$ cat config.mk
export PLATFORM = ihp-sg13g2
export DESIGN_NAME = lcd_cmd_seq
export DESIGN_NICKNAME = d
export VERILOG_FILES = /design/src/rtl/lcd_pkg.sv /design/src/rtl/lcd_cmd_seq.sv
export SDC_FILE = /design/constraint.sdc
export NUM_CORES = 1
export LEC_CHECK = 0
export CAP_MARGIN = 10
export CORE_UTILIZATION = 54
export CTS_CLUSTER_DIAMETER = 100
export DETAILED_ROUTE_END_ITERATION = 10
export DONT_BUFFER_PORTS = 1
export PLACE_DENSITY = 0.75
export SETUP_SLACK_MARGIN = 0.4
export SYNTH_ARGS = -nofsm -noshare
export SYNTH_HDL_FRONTEND = slang
export SYNTH_SLANG_ARGS = --single-unit
$ cat constraint.sdc
create_clock -name clk -period 0.95 [get_ports clk]
set_input_delay 0.1425 -clock clk [delete_from_list [all_inputs] [get_ports clk]]
set_output_delay 0.1425 -clock clk [all_outputs]
set_load 0.005 [all_outputs]
$ cat src/rtl/lcd_pkg.sv
`default_nettype none
// ============================================================================
//  Module      : lcd_pkg
//  Description : Shared definitions for the LCD image controller and its
//                command sequencer: 3-bit command codes and the sequencer
//                state encoding.
//  Revision    : 1.0 - initial release
// ============================================================================
package lcd_pkg;

  // LCD controller command codes
  localparam logic [2:0] CMD_WRITE    = 3'd0;
  localparam logic [2:0] CMD_UP       = 3'd1;
  localparam logic [2:0] CMD_DOWN     = 3'd2;
  localparam logic [2:0] CMD_LEFT     = 3'd3;
  localparam logic [2:0] CMD_RIGHT    = 3'd4;
  localparam logic [2:0] CMD_AVERAGE  = 3'd5;
  localparam logic [2:0] CMD_MIRROR_X = 3'd6;
  localparam logic [2:0] CMD_MIRROR_Y = 3'd7;

  // Command sequencer states
  typedef enum logic [2:0] {
    ST_IDLE      = 3'd0,
    ST_FETCH     = 3'd1,
    ST_LATCH     = 3'd2,
    ST_ISSUE     = 3'd3,
    ST_WAIT_DONE = 3'd4
  } seq_state_t;

endpackage
`default_nettype wire

$ cat src/rtl/lcd_cmd_seq.sv
`default_nettype none
// ============================================================================
//  Module      : lcd_cmd_seq
//  Description : Command initiator for the LCD image controller. Reads a
//                command program from an external command ROM (one-cycle
//                read latency) and issues the commands one at a time on
//                cmd/cmd_valid, honouring busy. After the terminating WRITE
//                it waits for the controller's done.
//  Revision    : 1.0 - initial release
//
//  Ports
//    clk        in   clock, rising edge
//    reset      in   asynchronous reset, active low
//    start      in   one-cycle launch pulse, sampled in IDLE only
//    CROM_EN    out  command ROM read enable
//    CROM_A     out  command ROM address [AW-1:0]
//    CROM_Q     in   command ROM data [2:0], valid the cycle after CROM_EN
//    busy       in   LCD controller busy
//    done       in   LCD controller done (level)
//    cmd        out  command code [2:0]
//    cmd_valid  out  one-cycle qualifier for cmd
//    seq_busy   out  sequencer running
//    seq_done   out  program complete (sticky until next accepted start)
//    seq_err    out  ROM end reached without WRITE (sticky)
//    cmd_count  out  commands issued since last accepted start [AW:0]
// ============================================================================
module lcd_cmd_seq #(
  parameter int CMD_DEPTH = 16,
  parameter int AW        = 4
) (
  input  logic          clk,
  input  logic          reset,
  input  logic          start,
  output logic          CROM_EN,
  output logic [AW-1:0] CROM_A,
  input  logic [2:0]    CROM_Q,
  input  logic          busy,
  input  logic          done,
  output logic [2:0]    cmd,
  output logic          cmd_valid,
  output logic          seq_busy,
  output logic          seq_done,
  output logic          seq_err,
  output logic [AW:0]   cmd_count
);

  import lcd_pkg::*;

  localparam logic [AW-1:0] PC_LAST = AW'(CMD_DEPTH - 1);
  localparam logic [AW:0]   CNT_MAX = '1;

  seq_state_t    state, state_nxt;
  logic [AW-1:0] pc, pc_nxt, pc_inc;
  logic [2:0]    cmd_reg, cmd_reg_nxt;
  logic          start_armed;

  logic          crom_en_nxt;
  logic [AW-1:0] crom_a_nxt;
  logic [2:0]    cmd_nxt;
  logic          cmd_valid_nxt;
  logic          seq_busy_nxt;
  logic          seq_done_nxt;
  logic          seq_err_nxt;
  logic [AW:0]   cmd_count_nxt;

  assign pc_inc = pc + AW'(1);

  // start_armed stays low for the first edge after reset release so that a
  // start pulse coinciding with the release is not accepted.
  always_ff @(posedge clk or negedge reset) begin
    if (!reset) begin
      state       <= ST_IDLE;
      pc          <= '0;
      cmd_reg     <= CMD_WRITE;
      start_armed <= 1'b0;
      CROM_EN     <= 1'b0;
      CROM_A      <= '0;
      cmd         <= CMD_WRITE;
      cmd_valid   <= 1'b0;
      seq_busy    <= 1'b0;
      seq_done    <= 1'b0;
      seq_err     <= 1'b0;
      cmd_count   <= '0;
    end else begin
      state       <= state_nxt;
      pc          <= pc_nxt;
      cmd_reg     <= cmd_reg_nxt;
      start_armed <= 1'b1;
      CROM_EN     <= crom_en_nxt;
      CROM_A      <= crom_a_nxt;
      cmd         <= cmd_nxt;
      cmd_valid   <= cmd_valid_nxt;
      seq_busy    <= seq_busy_nxt;
      seq_done    <= seq_done_nxt;
      seq_err     <= seq_err_nxt;
      cmd_count   <= cmd_count_nxt;
    end
  end

  // Outputs are registered: each value below becomes visible in the state
  // being entered, so CROM_EN is set on the transition into FETCH.
  always_comb begin
    state_nxt     = state;
    pc_nxt        = pc;
    cmd_reg_nxt   = cmd_reg;
    crom_en_nxt   = 1'b0;
    crom_a_nxt    = CROM_A;
    cmd_nxt       = cmd;
    cmd_valid_nxt = 1'b0;
    seq_busy_nxt  = seq_busy;
    seq_done_nxt  = seq_done;
    seq_err_nxt   = seq_err;
    cmd_count_nxt = cmd_count;

    case (state)
      ST_IDLE: begin
        if (start && start_armed) begin
          state_nxt     = ST_FETCH;
          pc_nxt        = '0;
          crom_en_nxt   = 1'b1;
          crom_a_nxt    = '0;
          seq_busy_nxt  = 1'b1;
          seq_done_nxt  = 1'b0;
          seq_err_nxt   = 1'b0;
          cmd_count_nxt = '0;
        end
      end

      ST_FETCH: begin
        // ROM read is in flight; data is valid in LATCH.
        state_nxt = ST_LATCH;
      end

      ST_LATCH: begin
        cmd_reg_nxt = CROM_Q;
        state_nxt   = ST_ISSUE;
      end

      ST_ISSUE: begin
        // The cmd_valid term only matters for the automatic WRITE, which
        // would otherwise be issued on the cycle right after the last LEFT.
        if (!busy && !cmd_valid) begin
          cmd_nxt       = cmd_reg;
          cmd_valid_nxt = 1'b1;
          cmd_count_nxt = (cmd_count == CNT_MAX) ? cmd_count
                                                 : cmd_count + (AW+1)'(1);
          if (cmd_reg == CMD_WRITE) begin
            state_nxt = ST_WAIT_DONE;
          end else if (pc == PC_LAST) begin
            cmd_reg_nxt = CMD_WRITE;
            seq_err_nxt = 1'b1;
          end else begin
            pc_nxt      = pc_inc;
            crom_en_nxt = 1'b1;
            crom_a_nxt  = pc_inc;
            state_nxt   = ST_FETCH;
          end
        end
      end

      ST_WAIT_DONE: begin
        if (done) begin
          seq_done_nxt = 1'b1;
          seq_busy_nxt = 1'b0;
          state_nxt    = ST_IDLE;
        end
      end

      default: begin
        state_nxt = ST_IDLE;
      end
    endcase
  end

endmodule
`default_nettype wire

==> metrics.cfg <==
[run_status]
status=completed

[grt]
track_usage=0.06055
grtUsagemetal2=0.1583
grt_util_metal3=0.09250
use_metal4=0
grt_pass1_vias=971
grt_max_degree=25
grt-ovfl-total=0
antenna_found_initial=0
busiest_layer=Metal2
grt_pass1_wl_um=6076

[worst_setup_path]
r2r-start=cmd_count[0]$_DFFE_PN0P_
critPathKind=flop to flop
worstSetupEndpointType=flop
path_max_fanout=3
start_kind=flop
crit_required_ps=1040
critPathArrivalTime_ps=1030
rr_worst_depth=5
reg2reg_to=cmd_count[0]$_DFFE_PN0P_
r2r_setup_slack_ps=10

[pwr]
p_sw_uw=1042
power.internal_uw=3070
clkPwrFrac=0.083
vdd_ir_drop_max_v=0.008461
sw_frac_of_total=0.2533
p_seq_frac=0.527
powerDensity_nw_per_um2=1474
combPwrFrac=0.391
p_leak_uw=0.08260

[synthesis]
netlist_instances=117
syn_area_per_cell_sq_um=18.08
ys_types=26
yosysMostFrequentCell=dfrbpq_1
synth_common_cells=dfrbpq_1, o21ai_1, inv_1
synthTopCellsByArea=dfrbpq_1, o21ai_1, mux2_1, a21o_1, and2_1
netlist.area_leader.share=0.5558
synth_ff_type=dfrbpq_1
synth_nets=125
ys_seq_area_frac=0.5558
ys_warn_count=1
synth_area_sq_um=2116
yosys.area.top_type=dfrbpq_1
ys_seq_elements=24

[cts]
path_clk_slew_ps=70
htreeDepth=2
cts_tree=built
cts.sinks=24
clockBufferDepth=2
clkLatencyLatePin_ps=200
clockRootBuffer=buf_2
cts_buffers=5

[floorplan]
row_count=16
dieArea_sq_um=9524
initial_core_util=0.5649
die-height_um=97.59
die_w_um=97.59
coreArea_sq_um=3745
num_tap_cells=0
pin_count=25

[finish]
instances_no_fill=168
final_nets=175
drive_gt1_frac=0.3452
fin_area_sq_um=2791
diodes=0
largest_reg_flops=6
syn_to_final_growth_pct=31.90
nFillCells=164

[timing]
fin_crit_sh=0.9854
hold_viol=0
clock_skew_ps=4.992
fmax_mhz=1068
final_max_slew_viol_count=0
fin_setup_tns_ps=0
fin_crit_ps=936.1
drv_fanout=0
finalSetupViolations=0
worst_slew_pin_slew_ps=157.3
finalWorstSetupSlack_ps=13.88
slew_headroom=0.9373
rsz0062_at_grt=yes

[placement]
dp_hpwl_um=2605
gp_congestion=0.4764
dp_cells=130
dpl_worst_slack_ps=45.26
place_area_sq_um=2192
io_buffers=0

[job]
maxCapViolations=0

[detailed_routing]
drtAntennaViolNets=0
dr_total_vias=1014
wire_per_inst_um=23.64
drc=0
drt-total-wl_um=3971
drt_first_pass_iters=4
vias_per_cell=6.036
drtIter0Drc=76

[hold_path]
min_path_type=input port to async pin

==> layer usage <==
layer	share of wire	wire (um)	up-vias
Metal1	-	-	524
Metal2	0.55	2180	447
Metal3	0.42	1655	41
Metal4	0.033	131	2
Metal5	0.00076	3	-
==> how the worst max path moves through the flow <==
| stage | startpoint | endpoint | slack [ps] | depth (start not counted) |
|---|---|---|---|---|
| 4_1_cts | cmd_valid$_DFF_PN0_ | cmd_count[1]$_DFFE_PN0P_ | 60 | 5 |
| 5_1_grt | cmd_count[2]$_DFFE_PN0P_ | cmd_count[0]$_DFFE_PN0P_ | -30 | 5 |
| 3_5_place_dp | cmd_reg[0]$_DFFE_PN0P_ | pc[1]$_DFFE_PN0P_ | 50 | 5 |
| 3_3_place_gp | cmd_count[3]$_DFFE_PN0P_ | cmd_count[1]$_DFFE_PN0P_ | 60 | 4 |
| 2_1_floorplan | state[0]$_DFFE_PN0P_ | cmd[2]$_DFFE_PN0P_ | 30 | 4 |
| 6_report | cmd_count[0]$_DFFE_PN0P_ | cmd_count[0]$_DFFE_PN0P_ | 10 | 5 |
==> power by group through the flow <==
| stage | registers, uW | clock network [uW] | logic (uW) |
|---|---|---|---|
| finish | 2170 | 341 | 1610 |
| global route | 2200 | 395 | 1740 |
| CTS | 2140 | 355 | 1300 |
| detailed placement | 2150 | 0 | 994 |
| global placement | 2140 | 0 | 957 |
| floorplan | 2140 | 0 | 767 |
==> cell families (layout without fill, tap and decap cells) <==
family,Yosys count,in the layout,share of synthesized area
compound gates,30,30,0.1431
buf+inv,16,67,0.06862
flops,24,24,0.5558
mux,5,5,0.04289
other cells,1,1,0.003431
simple gates,41,41,0.1861
==> timing repair <==
| action | 4_1_cts | 5_1_grt |
|---|---|---|
| gates resized for setup | 30 | 22 |
| endpoints found under the hold margin | 0 | 2 |
| hold buffers | 0 | 3 |
| setup endpoints to repair | 40 | 40 |
| setup buffers | 20 | 7 |
| pin swaps | 12 | 18 |
==> cell type report <==
class                           count  area, sq um  share of cell area
Tie cell                            1        7.258            0.002601
Clock buffer                        8        67.13             0.02406
Inverter                           11        59.88             0.02146
Multi-Input combinational cell     76        841.9              0.3017
Sequential cell                    24         1207              0.4324
Timing Repair Buffer               48        607.8              0.2178
==> stage by stage <==
| stage | power (uW) | hold slack [ps] | utilization |
|---|---|---|---|
| final | 4112 | 31.13 | 0.7452 |
| after global routing | 4332 | 6.847 | 0.7452 |
| after CTS | 3792 | 11.67 | 0.6710 |
| after detailed placement | 3139 | 235.8 | 0.5853 |
| after global placement | 3098 | 228.6 | 0.5853 |
| after floorplan | 2908 | 223.6 | - |
==> placed cells by master, fill, tap and decap left out, types with 4 or more instances in the layout <==
cell       n
dfrbpq_1   7
nand2_1    4
a21o_1     6
dfrbpq_2  17
a22oi_1    5
inv_1     11
buf_1     28
nand3_1    4
o21ai_1   12
mux2_1     5
buf_2     13
and2_1     8
a21oi_1    4
buf_8     11
nor2_1     4
==> worst max-delay path: stages (launching register included) <==
cell and delay [ps]:
dfrbpq_2 210, and4_1 200, nand4_1 150, buf_1 110, o21ai_1 50, mux2_1 110
(Power assumes the default switching activity.)
